## src/rtl/btisa_decode_stage.sv

```systemverilog
// btisa_decode_stage
//   Registered, handshaked decode stage between fetch and execute of the
//   balanced-ternary BTISA pipeline. Each accepted instruction word is split
//   into opcode/rd/rs1/rs2_imm and decoded into the execute control bundle,
//   then queued in a 2-entry FIFO skid buffer whose head drives the outputs.
//
//   Trit encoding (2 bits per trit): 2'b00 = 0, 2'b01 = +, 2'b10 = -,
//   2'b11 = invalid. A trit vector [N-1:0] occupies bits [2N-1:0], with
//   trit k in bits [2k+1:2k].
//
//   Optional feature macro: BTISA_MUL_EN. When defined, MUL decodes to
//   alu_op 3'b111; otherwise MUL decodes to alu_op 3'b000 (ADD).
//
// Ports
//   clk, rst           clock, synchronous active-high reset
//   in_valid/in_ready  fetch handshake (in_ready is a register)
//   in_instr           instruction word, opcode/rd/rs1/rs2_imm MSB first
//   flush              discard all buffered entries
//   resume             leave HALTED
//   out_valid/out_ready execute handshake
//   out_opcode, out_rd, out_rs1, out_rs2_imm   decoded fields
//   out_reg_write .. out_illegal, out_alu_op   control bundle
//   halted             FSM is in HALTED
//   issue_cnt          count of delivered entries, wraps at 2^CNT_W
module btisa_decode_stage #(
  parameter int REG_TRITS = 2,
  parameter int IMM_TRITS = 2,
  parameter int CNT_W     = 16,
  localparam int ILEN     = 3 + 2*REG_TRITS + IMM_TRITS
) (
  input  logic                   clk,
  input  logic                   rst,
  input  logic                   in_valid,
  output logic                   in_ready,
  input  logic [2*ILEN-1:0]      in_instr,
  input  logic                   flush,
  input  logic                   resume,
  output logic                   out_valid,
  input  logic                   out_ready,
  output logic [5:0]             out_opcode,
  output logic [2*REG_TRITS-1:0] out_rd,
  output logic [2*REG_TRITS-1:0] out_rs1,
  output logic [2*IMM_TRITS-1:0] out_rs2_imm,
  output logic                   out_reg_write,
  output logic                   out_mem_read,
  output logic                   out_mem_write,
  output logic                   out_branch,
  output logic                   out_jump,
  output logic                   out_alu_src,
  output logic                   out_halt,
  output logic                   out_illegal,
  output logic [2:0]             out_alu_op,
  output logic                   halted,
  output logic [CNT_W-1:0]       issue_cnt
);

  localparam logic [1:0] TZ = 2'b00;
  localparam logic [1:0] TP = 2'b01;
  localparam logic [1:0] TN = 2'b10;
  localparam logic [1:0] TX = 2'b11;

`ifdef BTISA_MUL_EN
  localparam logic [2:0] MUL_ALU_OP = 3'b111;
`else
  localparam logic [2:0] MUL_ALU_OP = 3'b000;
`endif

  typedef enum logic {RUN, HALTED} state_t;

  typedef struct packed {
    logic [5:0]             opcode;
    logic [2*REG_TRITS-1:0] rd;
    logic [2*REG_TRITS-1:0] rs1;
    logic [2*IMM_TRITS-1:0] imm;
    logic                   reg_write;
    logic                   mem_read;
    logic                   mem_write;
    logic                   branch;
    logic                   jump;
    logic                   alu_src;
    logic                   halt;
    logic                   illegal;
    logic [2:0]             alu_op;
  } entry_t;

  entry_t     dec;
  entry_t     slot0;
  entry_t     slot1;
  logic [1:0] occ;
  logic [1:0] occ_next;
  state_t     state;
  state_t     state_next;
  logic       accept;
  logic       deliver;

  // Field split and control decode of the word currently presented by fetch.
  always_comb begin
    dec        = '0;
    dec.opcode = in_instr[2*ILEN-1 -: 6];
    dec.rd     = in_instr[2*ILEN-7 -: 2*REG_TRITS];
    dec.rs1    = in_instr[2*ILEN-7-2*REG_TRITS -: 2*REG_TRITS];
    dec.imm    = in_instr[2*IMM_TRITS-1:0];
    if ((dec.opcode[5:4] == TX) || (dec.opcode[3:2] == TX) || (dec.opcode[1:0] == TX)) begin
      dec.illegal = 1'b1;
    end else begin
      case (dec.opcode)
        // arithmetic
        {TZ, TZ, TZ}: begin dec.reg_write = 1'b1; dec.alu_src = 1'b1; dec.alu_op = 3'b000; end
        {TZ, TZ, TP}: begin dec.reg_write = 1'b1; dec.alu_src = 1'b1; dec.alu_op = 3'b001; end
        {TZ, TZ, TN}: begin dec.reg_write = 1'b1; dec.alu_src = 1'b1; dec.alu_op = 3'b010; end
        {TZ, TP, TZ}: begin dec.reg_write = 1'b1; dec.alu_src = 1'b1; dec.alu_op = MUL_ALU_OP; end
        {TZ, TP, TP}: begin dec.reg_write = 1'b1; dec.alu_src = 1'b1; dec.alu_op = 3'b101; end
        {TZ, TP, TN}: begin dec.reg_write = 1'b1; dec.alu_src = 1'b1; dec.alu_op = 3'b110; end
        // branch
        {TZ, TN, TZ},
        {TZ, TN, TP},
        {TZ, TN, TN}: begin dec.branch = 1'b1; dec.alu_op = 3'b001; end
        // logic
        {TP, TZ, TZ}: begin dec.reg_write = 1'b1; dec.alu_op = 3'b011; end
        {TP, TZ, TP}: begin dec.reg_write = 1'b1; dec.alu_op = 3'b100; end
        {TP, TZ, TN}: begin dec.reg_write = 1'b1; dec.alu_op = 3'b000; end
        {TP, TP, TZ},
        {TP, TP, TP},
        {TP, TP, TN}: begin dec.reg_write = 1'b1; dec.alu_op = 3'b010; end
        // jump
        {TP, TN, TZ},
        {TP, TN, TP}: begin dec.jump = 1'b1; dec.alu_src = 1'b1; dec.reg_write = 1'b1; end
        {TP, TN, TN}: begin dec.jump = 1'b1; dec.alu_src = 1'b1; end
        // memory
        {TN, TZ, TZ},
        {TN, TZ, TN}: begin dec.reg_write = 1'b1; dec.mem_read = 1'b1; dec.alu_src = 1'b1; end
        {TN, TZ, TP},
        {TN, TP, TZ}: begin dec.mem_write = 1'b1; dec.alu_src = 1'b1; end
        {TN, TP, TP}: begin dec.reg_write = 1'b1; dec.alu_src = 1'b1; end
        {TN, TP, TN}: dec.illegal = 1'b1;
        // system
        {TN, TN, TP}: dec.halt = 1'b1;
        default: ;  // NOP, ECALL
      endcase
    end
  end

  assign out_valid = (occ != 2'd0);
  assign accept    = in_valid && in_ready;
  assign deliver   = out_valid && out_ready;
  assign halted    = (state == HALTED);

  // Next occupancy/state are computed ahead so in_ready can be registered
  // and still reflect this cycle's accept/deliver/halt.
  always_comb begin
    occ_next   = occ;
    state_next = state;
    if (flush) begin
      occ_next = 2'd0;
    end else begin
      case ({accept, deliver})
        2'b10:   occ_next = occ + 2'd1;
        2'b01:   occ_next = occ - 2'd1;
        default: ;
      endcase
      if ((state == RUN) && accept && dec.halt) state_next = HALTED;
    end
    if ((state == HALTED) && resume) state_next = RUN;
  end

  always_ff @(posedge clk) begin
    if (rst) begin
      occ       <= 2'd0;
      state     <= RUN;
      in_ready  <= 1'b1;
      slot0     <= '0;
      slot1     <= '0;
      issue_cnt <= '0;
    end else begin
      occ      <= occ_next;
      state    <= state_next;
      in_ready <= (occ_next != 2'd2) && (state_next == RUN);
      if (deliver && !flush) issue_cnt <= issue_cnt + 1'b1;
      if (!flush) begin
        // slot0 is always the head; slot1 only holds a second entry.
        case ({accept, deliver})
          2'b10: begin
            if (occ == 2'd0) slot0 <= dec;
            else             slot1 <= dec;
          end
          2'b01:   slot0 <= slot1;
          2'b11:   slot0 <= dec;  // occupancy is 1 here, head replaced
          default: ;
        endcase
      end
    end
  end

  assign out_opcode    = slot0.opcode;
  assign out_rd        = slot0.rd;
  assign out_rs1       = slot0.rs1;
  assign out_rs2_imm   = slot0.imm;
  assign out_reg_write = slot0.reg_write;
  assign out_mem_read  = slot0.mem_read;
  assign out_mem_write = slot0.mem_write;
  assign out_branch    = slot0.branch;
  assign out_jump      = slot0.jump;
  assign out_alu_src   = slot0.alu_src;
  assign out_halt      = slot0.halt;
  assign out_illegal   = slot0.illegal;
  assign out_alu_op    = slot0.alu_op;

endmodule

```

## config.mk

```make
export PLATFORM = asap7
export DESIGN_NAME = btisa_decode_stage
export DESIGN_NICKNAME = d
export VERILOG_FILES = /design/src/rtl/btisa_decode_stage.sv
export SDC_FILE = /design/constraint.sdc
export NUM_CORES = 1
export LEC_CHECK = 0
export BUFFER_PORTS_ARGS = -buffer_cell BUFx4_ASAP7_75t_R
export CAP_MARGIN = 40
export CORE_ASPECT_RATIO = 1.1
export CORE_MARGIN = 2.5
export CORE_UTILIZATION = 61
export CORNER = BC
export CTS_CLUSTER_SIZE = 40
export DETAILED_ROUTE_END_ITERATION = 8
export GPL_TIMING_DRIVEN = 0
export PLACE_DENSITY = 0.86
export SLEW_MARGIN = 5
export SYNTH_ARGS = -nofsm -noshare
export SYNTH_HDL_FRONTEND = slang
export SYNTH_SLANG_ARGS = --single-unit
export TNS_END_PERCENT = 50
```

## constraint.sdc

```tcl
# times in ps, capacitances in fF
create_clock -name clk -period 410 [get_ports clk]
set_clock_uncertainty 10 [all_clocks]
set_input_delay 41 -clock clk [delete_from_list [all_inputs] [get_ports clk]]
set_output_delay 41 -clock clk [all_outputs]
set_load 2 [all_outputs]
```

## asap7_excerpts/config.mk

```make
# Excerpt of asap7/config.mk
# The design's config.mk overrides what is set with ?=.
export DONT_USE_CELLS          = *x1p*_ASAP7* *xp*_ASAP7*
export DONT_USE_CELLS          += SDF* ICG*
export IO_PLACER_H             ?= M4
export IO_PLACER_V             ?= M5
export PLACE_DENSITY ?= 0.60
export MIN_ROUTING_LAYER       ?= M2
export MIN_CLK_ROUTING_LAYER   ?= M4
export MAX_ROUTING_LAYER       ?= M7
```

## asap7_excerpts/tech.lef

```lef
# Excerpt of asap7/lef/asap7_tech_1x_201209.lef
LAYER M2
  TYPE ROUTING ;
  DIRECTION HORIZONTAL ;
  WIDTH 0.018 ;
  PITCH 0.045 0.036 ;
END M2
LAYER M3
  TYPE ROUTING ;
  DIRECTION VERTICAL ;
  PITCH 0.036 ;
  WIDTH 0.018 ;
END M3
LAYER M4
  TYPE ROUTING ;
  DIRECTION HORIZONTAL ;
  PITCH 0.048 ;
  WIDTH 0.024 ;
END M4
LAYER M5
  TYPE ROUTING ;
  DIRECTION VERTICAL ;
  PITCH 0.048 ;
  WIDTH 0.024 ;
END M5
LAYER M6
  TYPE ROUTING ;
  DIRECTION HORIZONTAL ;
  PITCH 0.064 ;
  WIDTH 0.032 ;
END M6
LAYER M7
  TYPE ROUTING ;
  DIRECTION VERTICAL ;
  PITCH 0.064 ;
  WIDTH 0.032 ;
  TYPE ROUTING ;
  DIRECTION VERTICAL ;
END M7
# Excerpt of asap7/lef/asap7sc7p5t_28_R_1x_220121a.lef
SITE asap7sc7p5t
  CLASS CORE ;
  SIZE 0.054 BY 0.270 ;
END asap7sc7p5t
```

## asap7_excerpts/setRC.tcl

```tcl
# Excerpt of asap7/setRC.tcl
# kohm/um and fF/um, for estimates until the routed wires are extracted.
set_layer_rc -layer M2 -resistance 4.62311E-02 -capacitance 1.84542E-01
set_layer_rc -layer M3 -resistance 3.63251E-02 -capacitance 1.53955E-01
set_layer_rc -layer M4 -resistance 2.03083E-02 -capacitance 1.89434E-01
set_layer_rc -layer M5 -resistance 1.93005E-02 -capacitance 1.71593E-01
set_layer_rc -layer M6 -resistance 1.18619E-02 -capacitance 1.76146E-01
set_layer_rc -layer M7 -resistance 1.25311E-02 -capacitance 1.47030E-01
set_wire_rc -signal -resistance 3.23151E-02 -capacitance 1.73323E-01
set_wire_rc -clock -resistance 5.13971E-02 -capacitance 1.44549E-01
```

## asap7_excerpts/cells.lib

```liberty
/* An excerpt, not the whole library; the values are those that the flow read. Cells: for some kinds
   of gate, the type with the most instances after synthesis (run 1). It also covers part of the
   worst setup path after layout (run 1). Some of that path's arcs have their delay table, with only
   the index points near the path's slews and loads. The other tables are samples, cut to their
   first index points. Units and nominal conditions, the same in each file, are given once. Other
   cells, attributes and tables are omitted. */
/* asap7/lib/NLDM/asap7sc7p5t_INVBUF_RVT_FF_nldm_220122.lib.gz */
library (asap7sc7p5t_INVBUF_RVT_FF_nldm_211120) {
  delay_model : table_lookup;
  capacitive_load_unit (1,ff);
  leakage_power_unit : "1pW";
  time_unit : "1ps";
  voltage_unit : "1V";
  nom_temperature : 0;
  nom_voltage : 0.77;
  operating_conditions (PVT_0P77V_0C) {
    process : 1;
    temperature : 0;
    voltage : 0.77;
  }
  cell (BUFx2_ASAP7_75t_R) {
    area : 0.0729;
    leakage_power () {
      value : 86.9786;
    }
    pin (Y) {
      direction : output;
      function : "A";
    }
    pin (A) {
      direction : input;
      capacitance : 0.577042;
    }
  }
  cell (INVx1_ASAP7_75t_R) {
    area : 0.04374;
    leakage_power () {
      value : 32.6162;
    }
    pin (Y) {
      direction : output;
      function : "!A";
    }
    pin (A) {
      direction : input;
      capacitance : 0.683716;
    }
  }
}
/* asap7/lib/NLDM/asap7sc7p5t_OA_RVT_FF_nldm_211120.lib.gz */
library (asap7sc7p5t_OA_RVT_FF_nldm_211120) {
  lu_table_template (delay_template_7x7_x1) {
    variable_1 : input_net_transition;
    variable_2 : total_output_net_capacitance;
  }
  cell (OA211x2_ASAP7_75t_R) {
    area : 0.11664;
    leakage_power () {
      value : 109.87;
    }
    pin (Y) {
      direction : output;
      function : "(A1 * B * C) + (A2 * B * C)";
    }
    pin (A1) {
      direction : input;
      capacitance : 0.541166;
    }
    pin (A2) {
      direction : input;
      capacitance : 0.570419;
    }
    pin (B) {
      direction : input;
      capacitance : 0.437017;
    }
    pin (C) {
      direction : input;
      capacitance : 0.447261;
    }
  }
  cell (OAI21x1_ASAP7_75t_R) {
    area : 0.11664;
    pin (Y) {
      direction : output;
      function : "(!A1 * !A2) + (!B)";
      timing () {
        related_pin : "A2";
        timing_sense : negative_unate;
        timing_type : combinational;
        cell_rise (delay_template_7x7_x1) {
          index_1 ("20, 40");
          index_2 ("0.72, 1.44");
          values ( \
            "10.6223, 12.7978", \
            "13.2696, 15.9262" \
          );
        }
      }
    }
    pin (A1) {
      direction : input;
      capacitance : 1.23921;
    }
    pin (A2) {
      direction : input;
      capacitance : 1.07892;
    }
    pin (B) {
      direction : input;
      capacitance : 1.37889;
    }
  }
}
/* asap7/lib/NLDM/asap7sc7p5t_SIMPLE_RVT_FF_nldm_211120.lib.gz */
library (asap7sc7p5t_SIMPLE_RVT_FF_nldm_250407) {
  lu_table_template (delay_template_7x7) {
    variable_1 : input_net_transition;
    variable_2 : total_output_net_capacitance;
  }
  power_lut_template (power_template_7x7) {
    variable_1 : input_transition_time;
    variable_2 : total_output_net_capacitance;
  }
  cell (AND3x2_ASAP7_75t_R) {
    area : 0.10206;
    pin (Y) {
      direction : output;
      function : "(A * B * C)";
      timing () {
        related_pin : "C";
        timing_sense : positive_unate;
        timing_type : combinational;
        cell_rise (delay_template_7x7) {
          index_1 ("10, 20, 40");
          index_2 ("1.44, 2.88");
          values ( \
            "21.5565, 24.4839", \
            "22.8341, 25.763", \
            "24.8464, 27.8319" \
          );
        }
      }
    }
    pin (A) {
      direction : input;
      capacitance : 0.654126;
    }
    pin (B) {
      direction : input;
      capacitance : 0.612335;
    }
    pin (C) {
      direction : input;
      capacitance : 0.645518;
    }
  }
  cell (NAND2x1_ASAP7_75t_R) {
    area : 0.08748;
    cell_leakage_power : 73.0228;
    leakage_power () {
      value : 73.0228;
    }
    pin (Y) {
      direction : output;
      function : "(!A) + (!B)";
      internal_power () {
        related_pin : "B";
        rise_power (power_template_7x7) {
          index_1 ("5, 10, 20");
          index_2 ("0.72, 1.44, 2.88");
          values ( \
            "0.258992, 0.283162, 0.305277", \
            "0.236216, 0.257186, 0.281577", \
            "0.228164, 0.240709, 0.257539" \
          );
        }
      }
    }
    pin (A) {
      direction : input;
      capacitance : 1.07898;
    }
    pin (B) {
      direction : input;
      capacitance : 1.08055;
    }
  }
  cell (OR4x1_ASAP7_75t_R) {
    area : 0.10206;
    pin (Y) {
      direction : output;
      function : "(A) + (B) + (C) + (D)";
      timing () {
        related_pin : "A";
        timing_sense : positive_unate;
        timing_type : combinational;
        cell_fall (delay_template_7x7) {
          index_1 ("20, 40");
          index_2 ("2.88, 5.76");
          values ( \
            "33.0125, 40.9382", \
            "38.0753, 46.0905" \
          );
        }
      }
    }
    pin (A) {
      direction : input;
      capacitance : 0.65693;
    }
    pin (B) {
      direction : input;
      capacitance : 0.613645;
    }
    pin (C) {
      direction : input;
      capacitance : 0.612334;
    }
    pin (D) {
      direction : input;
      capacitance : 0.630443;
    }
  }
  cell (OR5x1_ASAP7_75t_R) {
    area : 0.11664;
    pin (Y) {
      direction : output;
      function : "(A) + (B) + (C) + (D) + (E)";
      timing () {
        related_pin : "E";
        timing_sense : positive_unate;
        timing_type : combinational;
        cell_fall (delay_template_7x7) {
          index_1 ("20, 40, 80");
          index_2 ("1.44, 2.88");
          values ( \
            "36.968, 42.1233", \
            "39.3605, 44.5211", \
            "42.4702, 47.7857" \
          );
        }
      }
    }
    pin (A) {
      direction : input;
      capacitance : 0.56734;
    }
    pin (B) {
      direction : input;
      capacitance : 0.522478;
    }
    pin (C) {
      direction : input;
      capacitance : 0.520474;
    }
    pin (D) {
      direction : input;
      capacitance : 0.52088;
    }
    pin (E) {
      direction : input;
      capacitance : 0.561649;
    }
  }
}
/* asap7/lib/NLDM/asap7sc7p5t_SEQ_RVT_FF_nldm_220123.lib */
library (asap7sc7p5t_SEQ_RVT_FF_nldm_220123) {
  lu_table_template (delay_template_7x7) {
    variable_1 : input_net_transition;
    variable_2 : total_output_net_capacitance;
  }
  power_lut_template (passive_power_template_7x1) {
    variable_1 : input_transition_time;
  }
  cell (DFFHQNx1_ASAP7_75t_R) {
    area : 0.2916;
    leakage_power () {
      value : 150.698;
    }
    pin (QN) {
      direction : output;
      function : "IQN";
      timing () {
        related_pin : "CLK";
        timing_sense : non_unate;
        timing_type : rising_edge;
        cell_fall (delay_template_7x7) {
          index_1 ("20, 40");
          index_2 ("1.44, 2.88, 5.76");
          values ( \
            "40.0331, 45.8049, 54.6668", \
            "43.9543, 49.7248, 58.5865" \
          );
        }
      }
    }
    pin (CLK) {
      direction : input;
      capacitance : 0.52201;
      internal_power () {
        when : "(!D * !QN)";
        fall_power (passive_power_template_7x1) {
          index_1 ("5, 10");
          values ( \
            "0.729938, 0.724046" \
          );
        }
      }
    }
    pin (D) {
      direction : input;
      capacitance : 0.62135;
    }
    ff (IQN,IQNN) {
      clocked_on : "CLK";
      next_state : "!D";
    }
  }
}
```

======== Use of the excerpt's cells after synthesis (run 1) ========
cells by type
  library cell      count  area (um^2)
  DFFHQNx1          78     22.745
  INVx1             63     2.756
  NAND2x1           60     5.249
  OA211x2           38     4.432
  BUFx2             29     2.114
  OR4x1             11     1.123
  OAI21x1           9      1.050
  OR5x1             7      0.816
  AND3x2            1      0.102
  other types (23)  156    16.344
  all cells         452    56.731

======== Cell delays on the worst setup path of the routed design (run 1) ========
Extracted parasitics: loads include the wires, and delays are computed at the effective capacitance, not at the whole load.
start of the path
  kind .................................... register -> register
  clock arrival at the launching flip-flop .. 48.7 ps
arc by arc
  library cell  pins     edge in and out  wire delay to the input (ps)  input transition (ps)  load (fF)  cell delay (ps)  output arrival (ps)
  DFFHQNx1      CLK->QN  rise->fall       0.0                           30.8                   5.16       54.7             103.3
  OR4x1         A->Y     fall->fall       0.4                           37.1                   3.65       39.3             143.0
  OR5x1         E->Y     fall->fall       0.5                           26.0                   2.68       42.0             185.5
  OR4x1         D->Y     fall->fall       0.2                           22.4                   4.65       40.1             225.8
  OAI21x1       A2->Y    fall->rise       0.7                           31.3                   0.74       12.2             238.7
  AND3x2        C->Y     rise->rise       0.1                           14.4                   0.65       20.5             259.3
at the end point
  arrival time ............................ 259.3 ps
  data required time ...................... 441.1 ps
  path slack .............................. 181.8 ps

==> impl_metrics.py, run 1 <==
metrics = {
    "placed_design": {
        "gpl.final_weighted_congestion": 0.5470,
        "place.detailed.hpwl_um": 927.2,
        "port_buffers": 68,
        "placed_cell_area_um2": 65.77,
    },
    "logic_synthesis": {
        "synth.most_common_cell": "DFFHQNx1_ASAP7_75t_R",
        "post_synth_top_area_share": 0.4009,
        "fraction_of_registers_with_async_set_or_reset_after_synthesis": 0,
        "yosys_warnings": 1,
        "top_cells_by_count_synth": "78 x DFFHQNx1_ASAP7_75t_R, 63 x INVx1_ASAP7_75t_R, 60 x NAND2x1_ASAP7_75t_R",
        "synthDistinctLibCells": 32,
        "postSynthRegisterBits": 78,
        "syn_inst": 452,
        "synth_top_cell_by_area": "DFFHQNx1_ASAP7_75t_R",
        "syn_avg_cell_area_um2": 0.1255,
        "post_synth_main_area_contributors": "DFFHQNx1_ASAP7_75t_R 40%, NAND2x1_ASAP7_75t_R 9.3%, OA211x2_ASAP7_75t_R 7.8%, INVx1_ASAP7_75t_R 4.9%, NOR2x1_ASAP7_75t_R 4.3%",
        "postSynth.topFlopCell": "DFFHQNx1_ASAP7_75t_R",
        "ys_seq_area_frac": 0.4009,
        "synthesis.nets": 476,
        "syn-cell-area_um2": 56.73,
    },
    "clock_network": {
        "clk_path_buf_depth": 2,
        "clock_slew_at_reported_path_ffs_ps": 31,
        "h_tree_depth": 3,
        "cts_setup_buffers": 0,
        "clock_sinks": 78,
        "post_cts_resize_count": 0,
        "tritoncts": "done",
        "cts_root_buf": "BUFx2_ASAP7_75t_R",
        "cts-buffers-inserted": 9,
        "cts_hold_repair.buffers": 1,
        "worst_skew_pair.late_latency_ps": 49,
    },
    "cells_and_area": {
        "fillCellCount": 472,
        "layout-area-overhead-vs-synth_pct": 19.81,
        "antenna_cells": 0,
        "multi_input_combinational_cell_area_um2": 28.69,
        "final_core_utilization": 0.7663,
        "ff_latch_area_um2": 22.74,
        "share_of_cells_above_drive_strength_1": 0.3818,
        "final_net_count": 556,
        "finalInstanceArea_um2": 67.97,
    },
    "power": {
        "vdd_ir_drop_max_mv": 3.463,
        "pwr-share-comb": 0.140,
        "p_seq_frac": 0.489,
        "switching_share_of_power": 0.2599,
        "power_density_nw_per_um2": 9155,
        "power.net_switching_uw": 161.7,
        "leakagePower_uw": 0.04443,
        "clockPowerShare": 0.372,
        "p_int_uw": 460.5,
    },
    "timing": {
        "final-setup-viol-count": 0,
        "tightestPinTransition_ps": 50.16,
        "timing.setup.tns_ps": 0,
        "timing.max_slew.rel_slack": 0.8432,
        "fmaxAchievable_ghz": 4.383,
        "rsz0062_at_grt": "no",
        "slew_viol_final": 0,
        "hold_viol_final": 0,
        "fin_crit_sh": 0.5565,
        "finalCriticalPeriod_ps": 228.2,
    },
    "critical_path": {
        "cp_num_cells": 5,
        "critical-path-slowest-cell": "DFFHQNx1_ASAP7_75t_R",
        "path_buf_inv": 0,
        "crit_type": "reg -> reg",
        "slowest_delay_ps": 55,
        "r2r.worst_path.cells": 5,
        "required_ps": 441,
        "cpLargestDelayFamily": "simple AND/OR/NAND/NOR gates",
        "critical_path.endpoint_type": "register",
        "critical_path.cell_chain": "OR4x1 > OR5x1 > OR4x1 > OAI21x1 > AND3x2",
        "startpoint_type": "register",
        "worst-path-max-fanout": 6,
        "path_common_cell": "OR4x1_ASAP7_75t_R",
        "worst_ep_arrival_time_ps": 259,
    },
    "global_routing": {
        "first_global_vias": 3819,
        "grt_max_degree": 15,
        "globalRouteOverflowTotal": 0,
        "grtUsageTotal": 0.06878,
        "first_pass_grt_wire_length_um": 1902,
    },
    "floorplan": {
        "die_x_um": 14.19,
        "vertical_die_dimension_um": 15.11,
        "floorplan.io_pins": 72,
        "initial_core_util": 0.6395,
        "floorplan.die_area_um2": 214.5,
        "core_um2": 88.70,
        "placementRows": 36,
    },
    "routing": {
        "post_route_ant_nets": 0,
        "wl_per_cell_um": 2.007,
        "drc_errors": 0,
        "finalWirelength_um": 1222,
        "drt-m2-wl_um": 457,
        "vias": 4254,
        "routed-wl-m4_um": 130,
        "drt_first_iter_violations": 147,
        "drt_pass_1_iters": 4,
        "maxUsedRoutingLayer": "M5",
        "via_per_inst": 6.985,
        "m3_wirelength_um": 574,
    },
    "run_status": {
        "status": "completed",
    },
    "worst_hold_path": {
        "hold_depth": 3,
        "worst_hold_path_type": "in -> reg",
    },
    "job": {
        "maxCapViolCount": 0,
    },
}
through the flow:
| step | hold slack (ps) | power [µW] | setup slack [ps] | std cells |
|---|---|---|---|---|
| after floorplan | 27.01 | 372.9 | 191.9 | 452 |
| after global placement | 30.33 | 401.7 | 173.5 | 592 |
| after detailed placement | 30.04 | 402.3 | 173.4 | 592 |
| after CTS | 3.014 | 622.4 | 182.3 | 609 |
| after global routing | 2.170 | 636.4 | 175.7 | 609 |
| final | 4.603 | 622.3 | 181.8 | 609 |
worst min-delay path, delay by kind of cell:
kind,cells,cell delay [ps]
buffers and inverters,2,28
AND/OR/NAND/NOR,1,8
flip-flops by register name, summed over array words and instances (netlist names):
register	cells
halted	1
in_ready	1
issue_cnt	16
occ	2
out_alu_op	3
out_alu_src	1
out_branch	1
out_halt	1
out_illegal	1
out_jump	1
out_mem_read	1
out_mem_write	1
out_opcode	6
out_rd	4
out_reg_write	1
out_rs1	4
out_rs2_imm	4
slot1	29
layer usage:
layer	track usage	vias up
M7	0	-
M6	0	0
M5	0.02739	0
M4	0.02206	57
M3	0.1338	281
M2	0.1515	2224
M1	-	1692
power groups by stage:
stage	sequential, µW	clock, µW	combinational, µW
global placement	315	0	86.5
floorplan	315	0	58.0
finish	304	231	86.9
CTS	304	231	87.5
detailed placement	315	0	86.9
global route	305	241	91.0
path summary, 6_finish.rpt:
path           startpoint            end  slack (ps)
max reg2reg  issue_cnt[4]  issue_cnt[15]         182
min                 flush         occ[0]           5
max          issue_cnt[4]  issue_cnt[15]         182
min reg2reg      out_halt       out_halt          32
cell type report:
type | count | area share
Multi-Input combinational cell | 277 | 0.4221
Sequential cell | 78 | 0.3346
Timing Repair Buffer | 69 | 0.1032
Inverter | 64 | 0.04161
Buffer | 33 | 0.03625
Tap cell | 72 | 0.03089
Clock buffer | 12 | 0.02595
Clock inverter | 4 | 0.005363
cells in the final DEF, fill, tap and decap left out, types with 7 or more instances in the layout:
cell type and count:
AND3x1_ASAP7_75t_R 15, AO32x1_ASAP7_75t_R 18, NAND2x1_ASAP7_75t_R 60, OR2x2_ASAP7_75t_R 16
OR4x1_ASAP7_75t_R 11, AND2x2_ASAP7_75t_R 13, OAI21x1_ASAP7_75t_R 9, OA21x2_ASAP7_75t_R 7
BUFx2_ASAP7_75t_R 39, OA211x2_ASAP7_75t_R 38, INVx1_ASAP7_75t_R 63, DFFHQNx1_ASAP7_75t_R 78
OR3x1_ASAP7_75t_R 15, NOR2x1_ASAP7_75t_R 28, BUFx4_ASAP7_75t_R 68, OR5x1_ASAP7_75t_R 7
logic make-up (layout without fill, tap and decap cells):
kind of cell | count (synthesis) | after routing | share of synthesized area
XOR/XNOR | 9 | 9 | 0.02570
buffers and inverters | 97 | 182 | 0.09329
AO/OA/AOI/OAI | 94 | 94 | 0.2012
flip-flops | 78 | 78 | 0.4009
AND/OR/NAND/NOR | 174 | 174 | 0.2788
Power figures use the tool's default switching activity.
==> run 2: changes to the inputs <==
--- a/config.mk
+++ b/config.mk
@@ -9,12 +9,12 @@
 export CAP_MARGIN = 40
 export CORE_ASPECT_RATIO = 1.1
 export CORE_MARGIN = 2.5
-export CORE_UTILIZATION = 61
+export CORE_UTILIZATION = 57
 export CORNER = BC
 export CTS_CLUSTER_SIZE = 40
 export DETAILED_ROUTE_END_ITERATION = 8
 export GPL_TIMING_DRIVEN = 0
-export PLACE_DENSITY = 0.86
+export PLACE_DENSITY = 0.82
 export SLEW_MARGIN = 5
 export SYNTH_ARGS = -nofsm -noshare
 export SYNTH_HDL_FRONTEND = slang
==> constraint.sdc (replaced) <==
# times in ps, capacitances in fF
create_clock -name clk -period 240 [get_ports clk]
set_clock_uncertainty 10 [all_clocks]
set_input_delay 24 -clock clk [delete_from_list [all_inputs] [get_ports clk]]
set_output_delay 24 -clock clk [all_outputs]
set_load 2 [all_outputs]
==> run 2 against run 1 <==
  * Via count is 2.5% higher
  * Cell count up 5.6%
  * Non-clock buffer count up 30
  * Sequential power increased by 71%
  * First-iteration DRC count down 54%
  * Sequential cell count unchanged
  * Register-to-register slack got worse by 170 ps
  * Hold slack got worse by 2.9 ps
  * Global-route usage is 0.12 points lower
  * Die area increased by 4.6%
  * Highest routed layer unchanged
==> impl_metrics.py, run 2 (synthesis results as in run 1) <==
metrics = {
    "power": {
        "power.net_switching_uw": 257.0,
        "power_density_nw_per_um2": 14520,
        "switching_share_of_power": 0.2532,
        "pwr-share-comb": 0.157,
        "vdd_ir_drop_max_mv": 5.635,
        "clockPowerShare": 0.331,
        "p_int_uw": 758.2,
        "leakagePower_uw": 0.04533,
        "p_seq_frac": 0.511,
    },
    "clock_network": {
        "tritoncts": "done",
        "cts_root_buf": "BUFx2_ASAP7_75t_R",
        "clock_slew_at_reported_path_ffs_ps": 28,
        "worst_skew_pair.late_latency_ps": 48,
        "cts-buffers-inserted": 9,
        "clk_path_buf_depth": 2,
        "h_tree_depth": 3,
        "post_cts_resize_count": 0,
        "clock_sinks": 78,
    },
    "timing": {
        "timing.max_slew.rel_slack": 0.8404,
        "final-setup-viol-count": 0,
        "hold_viol_final": 0,
        "fmaxAchievable_ghz": 4.420,
        "finalCriticalPeriod_ps": 226.2,
        "tightestPinTransition_ps": 51.08,
        "slew_viol_final": 0,
        "fin_crit_sh": 0.9426,
        "rsz0062_at_grt": "no",
        "timing.setup.tns_ps": 0,
    },
    "floorplan": {
        "floorplan.die_area_um2": 224.4,
        "initial_core_util": 0.5851,
        "vertical_die_dimension_um": 15.46,
        "placementRows": 38,
        "die_x_um": 14.51,
        "floorplan.io_pins": 72,
        "core_um2": 96.96,
    },
    "critical_path": {
        "critical_path.endpoint_type": "register",
        "critical-path-slowest-cell": "DFFHQNx1_ASAP7_75t_R",
        "rr_endpoint": "issue_cnt[15]",
        "r2r.worst_path.cells": 5,
        "slowest_delay_ps": 54,
        "required_ps": 272,
        "worst_ep_arrival_time_ps": 259,
        "startpoint_type": "register",
        "worst-path-max-fanout": 6,
        "crit_type": "reg -> reg",
        "ff2ff_setup_slack_ps": 14,
        "critical_path.cell_chain": "OR4x1 > OR5x1 > OR4x1 > OAI21x1 > AND3x2",
        "reg2reg_from": "issue_cnt[5]",
        "path_common_cell": "OR4x1_ASAP7_75t_R",
    },
    "global_routing": {
        "grt-busiest-layer": "M2",
        "groute.layer.m3.usage": 0.1345,
        "global_routing_usage_on_m2": 0.1473,
        "grtUsageTotal": 0.06757,
        "first_global_vias": 4025,
        "globalRouteOverflowTotal": 0,
        "grt_max_degree": 13,
        "globalRoutem4Util": 0.02298,
        "first_pass_grt_wire_length_um": 1998,
    },
    "worst_hold_path": {
        "startpoint_of_the_worst_hold_path": "in_instr[17]",
        "holdPathEnd": "slot1[7]",
        "hold_depth": 3,
        "worst_hold_path_type": "in -> reg",
    },
    "routing": {
        "via_per_inst": 6.784,
        "post_route_ant_nets": 0,
        "wl_per_cell_um": 2.000,
        "finalWirelength_um": 1286,
        "vias": 4362,
        "drc_errors": 0,
        "drt_pass_1_iters": 4,
        "drt_first_iter_violations": 68,
    },
    "run_status": {
        "status": "completed",
    },
    "cells_and_area": {
        "antenna_cells": 0,
        "final_core_utilization": 0.7212,
        "layout-area-overhead-vs-synth_pct": 23.26,
        "share_of_cells_above_drive_strength_1": 0.4145,
        "largest-register": "slot1",
        "top_library_cells_by_usage_in_the_layout_fill_and_taps_aside": "78 x DFFHQNx1_ASAP7_75t_R, 71 x BUFx2_ASAP7_75t_R, 68 x BUFx4_ASAP7_75t_R, 63 x INVx1_ASAP7_75t_R, 60 x NAND2x1_ASAP7_75t_R",
        "largest_reg_flops": 29,
        "final_common_cell": "DFFHQNx1_ASAP7_75t_R",
        "final_net_count": 586,
    },
    "placed_design": {
        "port_buffers": 68,
        "gpl.final_weighted_congestion": 0.5482,
        "place.detailed.hpwl_um": 953.2,
    },
    "job": {
        "maxCapViolCount": 0,
    },
}
==> run 2: cell count changes in the layout (fill, tap and decap cells not counted) <==
cell / previous run / this run
BUFx4f_ASAP7_75t_R: 0 / 2
BUFx2_ASAP7_75t_R: 39 / 71
INVx5_ASAP7_75t_R: 1 / 0
INVx3_ASAP7_75t_R: 3 / 2
BUFx24_ASAP7_75t_R: 2 / 1
INVx6_ASAP7_75t_R: 1 / 0
==> run 2: per-layer routing <==
layer	up-vias	part of all wire	routed length (µm)
M7	-	0	0
M6	0	0	0
M5	0	0.036	46
M4	48	0.097	125
M3	264	0.50	638
M2	2298	0.37	475
M1	1752	-	-
==> run 2: how the worst max path moves through the flow <==
stage,to,start,cells after the start,slack [ps]
after floorplan,issue_cnt[15],issue_cnt[5],5,22
after global placement,issue_cnt[15],issue_cnt[5],5,15
after detailed placement,issue_cnt[15],issue_cnt[5],5,12
after CTS,issue_cnt[15],issue_cnt[5],5,15
after global routing,issue_cnt[15],issue_cnt[5],5,9
final,issue_cnt[15],issue_cnt[5],5,14
==> run 2: stage by stage <==
step	cells	hold slack, ps	area [µm²]	setup slack [ps]	total power [µW]
finish	643	1.748	69.93	13.77	1015
global route	643	0.1068	69.93	8.714	1040
CTS	633	0.2726	69.20	15.24	1014
detailed placement	596	30.06	65.89	12.46	687.9
global placement	596	30.10	65.89	14.82	686.3
floorplan	452	10.01	56.73	21.93	637.0
==> run 2: area by class of cell <==
class	instances	area [µm²]
Tap cell	76	2.216
Clock inverter	1	0.07290
Fill cell	534	27.03
Buffer	33	2.464
Sequential cell	78	22.74
Inverter	64	2.829
Multi-Input combinational cell	277	28.69
Timing Repair Buffer	99	9.200
Clock buffer	15	1.706
==> run 2: critical path: cells and delay by family (launching register included) <==
kind,cells,cell delay [ps]
flops,1,54
simple gates,4,143
compound gates,1,12
==> run 2: timing repair <==
action	in CTS	in global routing
setup buffers	0	0
hold buffers	21	10
hold endpoints to repair	29	10
==> run 2: power groups by stage <==
stage,sequential (µW),clock (µW),combinational (µW)
2_1_floorplan,538,0,99.1
3_3_place_gp,539,0,148
3_5_place_dp,539,0,149
4_1_cts,519,338,157
5_1_grt,520,352,168
6_report,519,336,160
==> run 3: changes to the inputs <==
--- a/config.mk
+++ b/config.mk
@@ -9,12 +9,12 @@
 export CAP_MARGIN = 40
 export CORE_ASPECT_RATIO = 1.1
 export CORE_MARGIN = 2.5
-export CORE_UTILIZATION = 57
+export CORE_UTILIZATION = 50
 export CORNER = BC
 export CTS_CLUSTER_SIZE = 40
 export DETAILED_ROUTE_END_ITERATION = 8
 export GPL_TIMING_DRIVEN = 0
-export PLACE_DENSITY = 0.82
+export PLACE_DENSITY = 0.73
 export SLEW_MARGIN = 5
 export SYNTH_ARGS = -nofsm -noshare
 export SYNTH_HDL_FRONTEND = slang
==> constraint.sdc (replaced) <==
# times in ps, capacitances in fF
create_clock -name clk -period 220 [get_ports clk]
set_clock_uncertainty 10 [all_clocks]
set_input_delay 22 -clock clk [delete_from_list [all_inputs] [get_ports clk]]
set_output_delay 22 -clock clk [all_outputs]
set_load 2 [all_outputs]
==> run 3 against run 2 <==
  * Die area is 9.2% higher
  * Combinational power is 10% higher
  * Cell count is 1.7% higher
  * Critical path type unchanged
==> impl_metrics.py, run 3 (synthesis results as in run 1) <==
metrics = {
    "floorplan": {
        "die_x_um": 15.16,
        "vertical_die_dimension_um": 16.17,
        "initial_core_util": 0.5202,
        "placementRows": 40,
        "core_um2": 109.1,
        "floorplan.io_pins": 72,
        "floorplan.die_area_um2": 245.1,
    },
    "cells_and_area": {
        "final_net_count": 593,
        "fillCellCount": 613,
        "final_core_utilization": 0.6586,
        "largest_reg_flops": 29,
        "antenna_cells": 0,
        "largest-register": "slot1",
        "layout-area-overhead-vs-synth_pct": 26.60,
        "final_cells": 654,
        "top_library_cells_by_usage_in_the_layout_fill_and_taps_aside": "77 x BUFx4_ASAP7_75t_R, 75 x DFFHQNx1_ASAP7_75t_R, 63 x INVx1_ASAP7_75t_R, 60 x BUFx2_ASAP7_75t_R, 60 x NAND2x1_ASAP7_75t_R",
        "share_of_cells_above_drive_strength_1": 0.4286,
        "finalInstanceArea_um2": 71.82,
        "final_common_cell": "BUFx4_ASAP7_75t_R",
    },
    "routing": {
        "drc_errors": 0,
        "drt_first_iter_violations": 139,
        "via_per_inst": 6.775,
        "wl_per_cell_um": 2.000,
        "finalWirelength_um": 1308,
        "drt_pass_1_iters": 3,
        "post_route_ant_nets": 0,
        "vias": 4431,
    },
    "worst_hold_path": {
        "worst_hold_path_type": "in -> reg",
        "hold_depth": 3,
        "startpoint_of_the_worst_hold_path": "in_valid",
        "holdPathEnd": "occ[1]",
    },
    "timing": {
        "tightestPinTransition_ps": 50.44,
        "final-setup-viol-count": 0,
        "finalCriticalPeriod_ps": 216.0,
        "fmaxAchievable_ghz": 4.629,
        "hold_viol_final": 0,
        "timing.max_slew.rel_slack": 0.8424,
        "timing.setup.tns_ps": 0,
        "slew_viol_final": 0,
        "hold_slack_ps": 3.108,
        "fin_crit_sh": 0.9820,
    },
    "placed_design": {
        "placed_cell_area_um2": 66.00,
        "gpl.final_weighted_congestion": 0.5422,
        "port_buffers": 68,
        "placed_cells": 600,
        "place.detailed.hpwl_um": 959.9,
    },
    "job": {
        "maxCapViolCount": 0,
    },
    "critical_path": {
        "reg2reg_from": "issue_cnt[4]",
        "worst-path-max-fanout": 5,
        "required_ps": 251,
        "critical_path.endpoint_type": "register",
        "rr_endpoint": "issue_cnt[15]",
        "r2r.worst_path.cells": 5,
        "startpoint_type": "register",
        "crit_type": "reg -> reg",
        "worst_ep_arrival_time_ps": 247,
        "ff2ff_setup_slack_ps": 4,
    },
    "run_status": {
        "status": "completed",
    },
    "power": {
        "leakagePower_uw": 0.04772,
        "power.net_switching_uw": 293.7,
        "power_density_nw_per_um2": 17950,
        "p_seq_frac": 0.440,
        "clockPowerShare": 0.423,
        "pwr-share-comb": 0.137,
        "p_int_uw": 995.3,
        "vdd_ir_drop_max_mv": 8.290,
        "switching_share_of_power": 0.2278,
    },
    "clock_network": {
        "cts_root_buf": "BUFx4_ASAP7_75t_R",
        "cts-buffers-inserted": 9,
        "clk_path_buf_depth": 2,
        "clock_sinks": 78,
        "worst_skew_pair.late_latency_ps": 47,
        "h_tree_depth": 3,
        "clock_slew_at_reported_path_ffs_ps": 19,
        "tritoncts": "done",
    },
    "global_routing": {
        "globalRouteOverflowTotal": 0,
        "first_pass_grt_wire_length_um": 2085,
        "grt_max_degree": 14,
        "grtUsageTotal": 0.06436,
        "first_global_vias": 4131,
    },
}
run 3: cell types whose count changed in the layout (fill, tap and decap cells not counted), sizes merged:
cell	before	now
BUF	147	154
run 3: what timing repair did:
action                                 4_1_cts  5_1_grt
setup endpoints to repair                    7       15
gates resized for setup                      4        4
endpoints found under the hold margin       31        6
pin swaps                                    3        1
hold buffers                                27        6
setup buffers                                1        4
run 3: power by group through the flow:
stage | Clock [µW] | Combinational [µW] | Sequential (µW)
6_report | 546 | 176 | 567
5_1_grt | 565 | 185 | 567
4_1_cts | 548 | 175 | 567
3_5_place_dp | 0 | 163 | 588
3_3_place_gp | 0 | 162 | 588
2_1_floorplan | 0 | 108 | 587
run 3: metrics by stage:
step,total power (µW),setup slack (ps)
global route,1317,-0.1174
floorplan,694.9,1.926
CTS,1290,-0.4908
global placement,749.9,-5.062
finish,1289,3.966
detailed placement,751.1,-7.167
run 3: area by class of cell:
cell class / instances / area [µm²] / share of cell area
Inverter: 64 / 2.829 / 0.03938
Buffer: 33 / 2.537 / 0.03532
Tap cell: 80 / 2.333 / 0.03248
Sequential cell: 78 / 22.79 / 0.3173
Multi-Input combinational cell: 277 / 28.71 / 0.3997
Clock buffer: 15 / 2.770 / 0.03857
Clock inverter: 1 / 0.07290 / 0.001015
Timing Repair Buffer: 106 / 9.783 / 0.1362
run 3: critical path, stage by stage (launching register included):
cell and delay [ps]:
DFFHQNx2_ASAP7_75t_R 48, OR4x1_ASAP7_75t_R 36, OR5x1_ASAP7_75t_R 42, OR4x1_ASAP7_75t_R 39
OAI21x1_ASAP7_75t_R 12, AND3x2_ASAP7_75t_R 21
run 3: worst max-delay path by stage:
stage                      start             to  cells after the start
floorplan           issue_cnt[5]  issue_cnt[15]                      5
CTS                 issue_cnt[4]  issue_cnt[15]                      5
global placement    issue_cnt[5]  issue_cnt[15]                      5
finish              issue_cnt[4]  issue_cnt[15]                      5
detailed placement  issue_cnt[5]  issue_cnt[15]                      5
global route        issue_cnt[4]  issue_cnt[15]                      5
run 3: metal layers:
metal / wire, µm / GRT usage / up-vias
M1: - / - / 1767
M2: 498 / 0.1415 / 2380
M3: 631 / 0.1272 / 223
M4: 130 / 0.02613 / 61
M5: 48 / 0.01792 / 0
M6: 0 / 0 / 0
M7: 0 / 0 / -
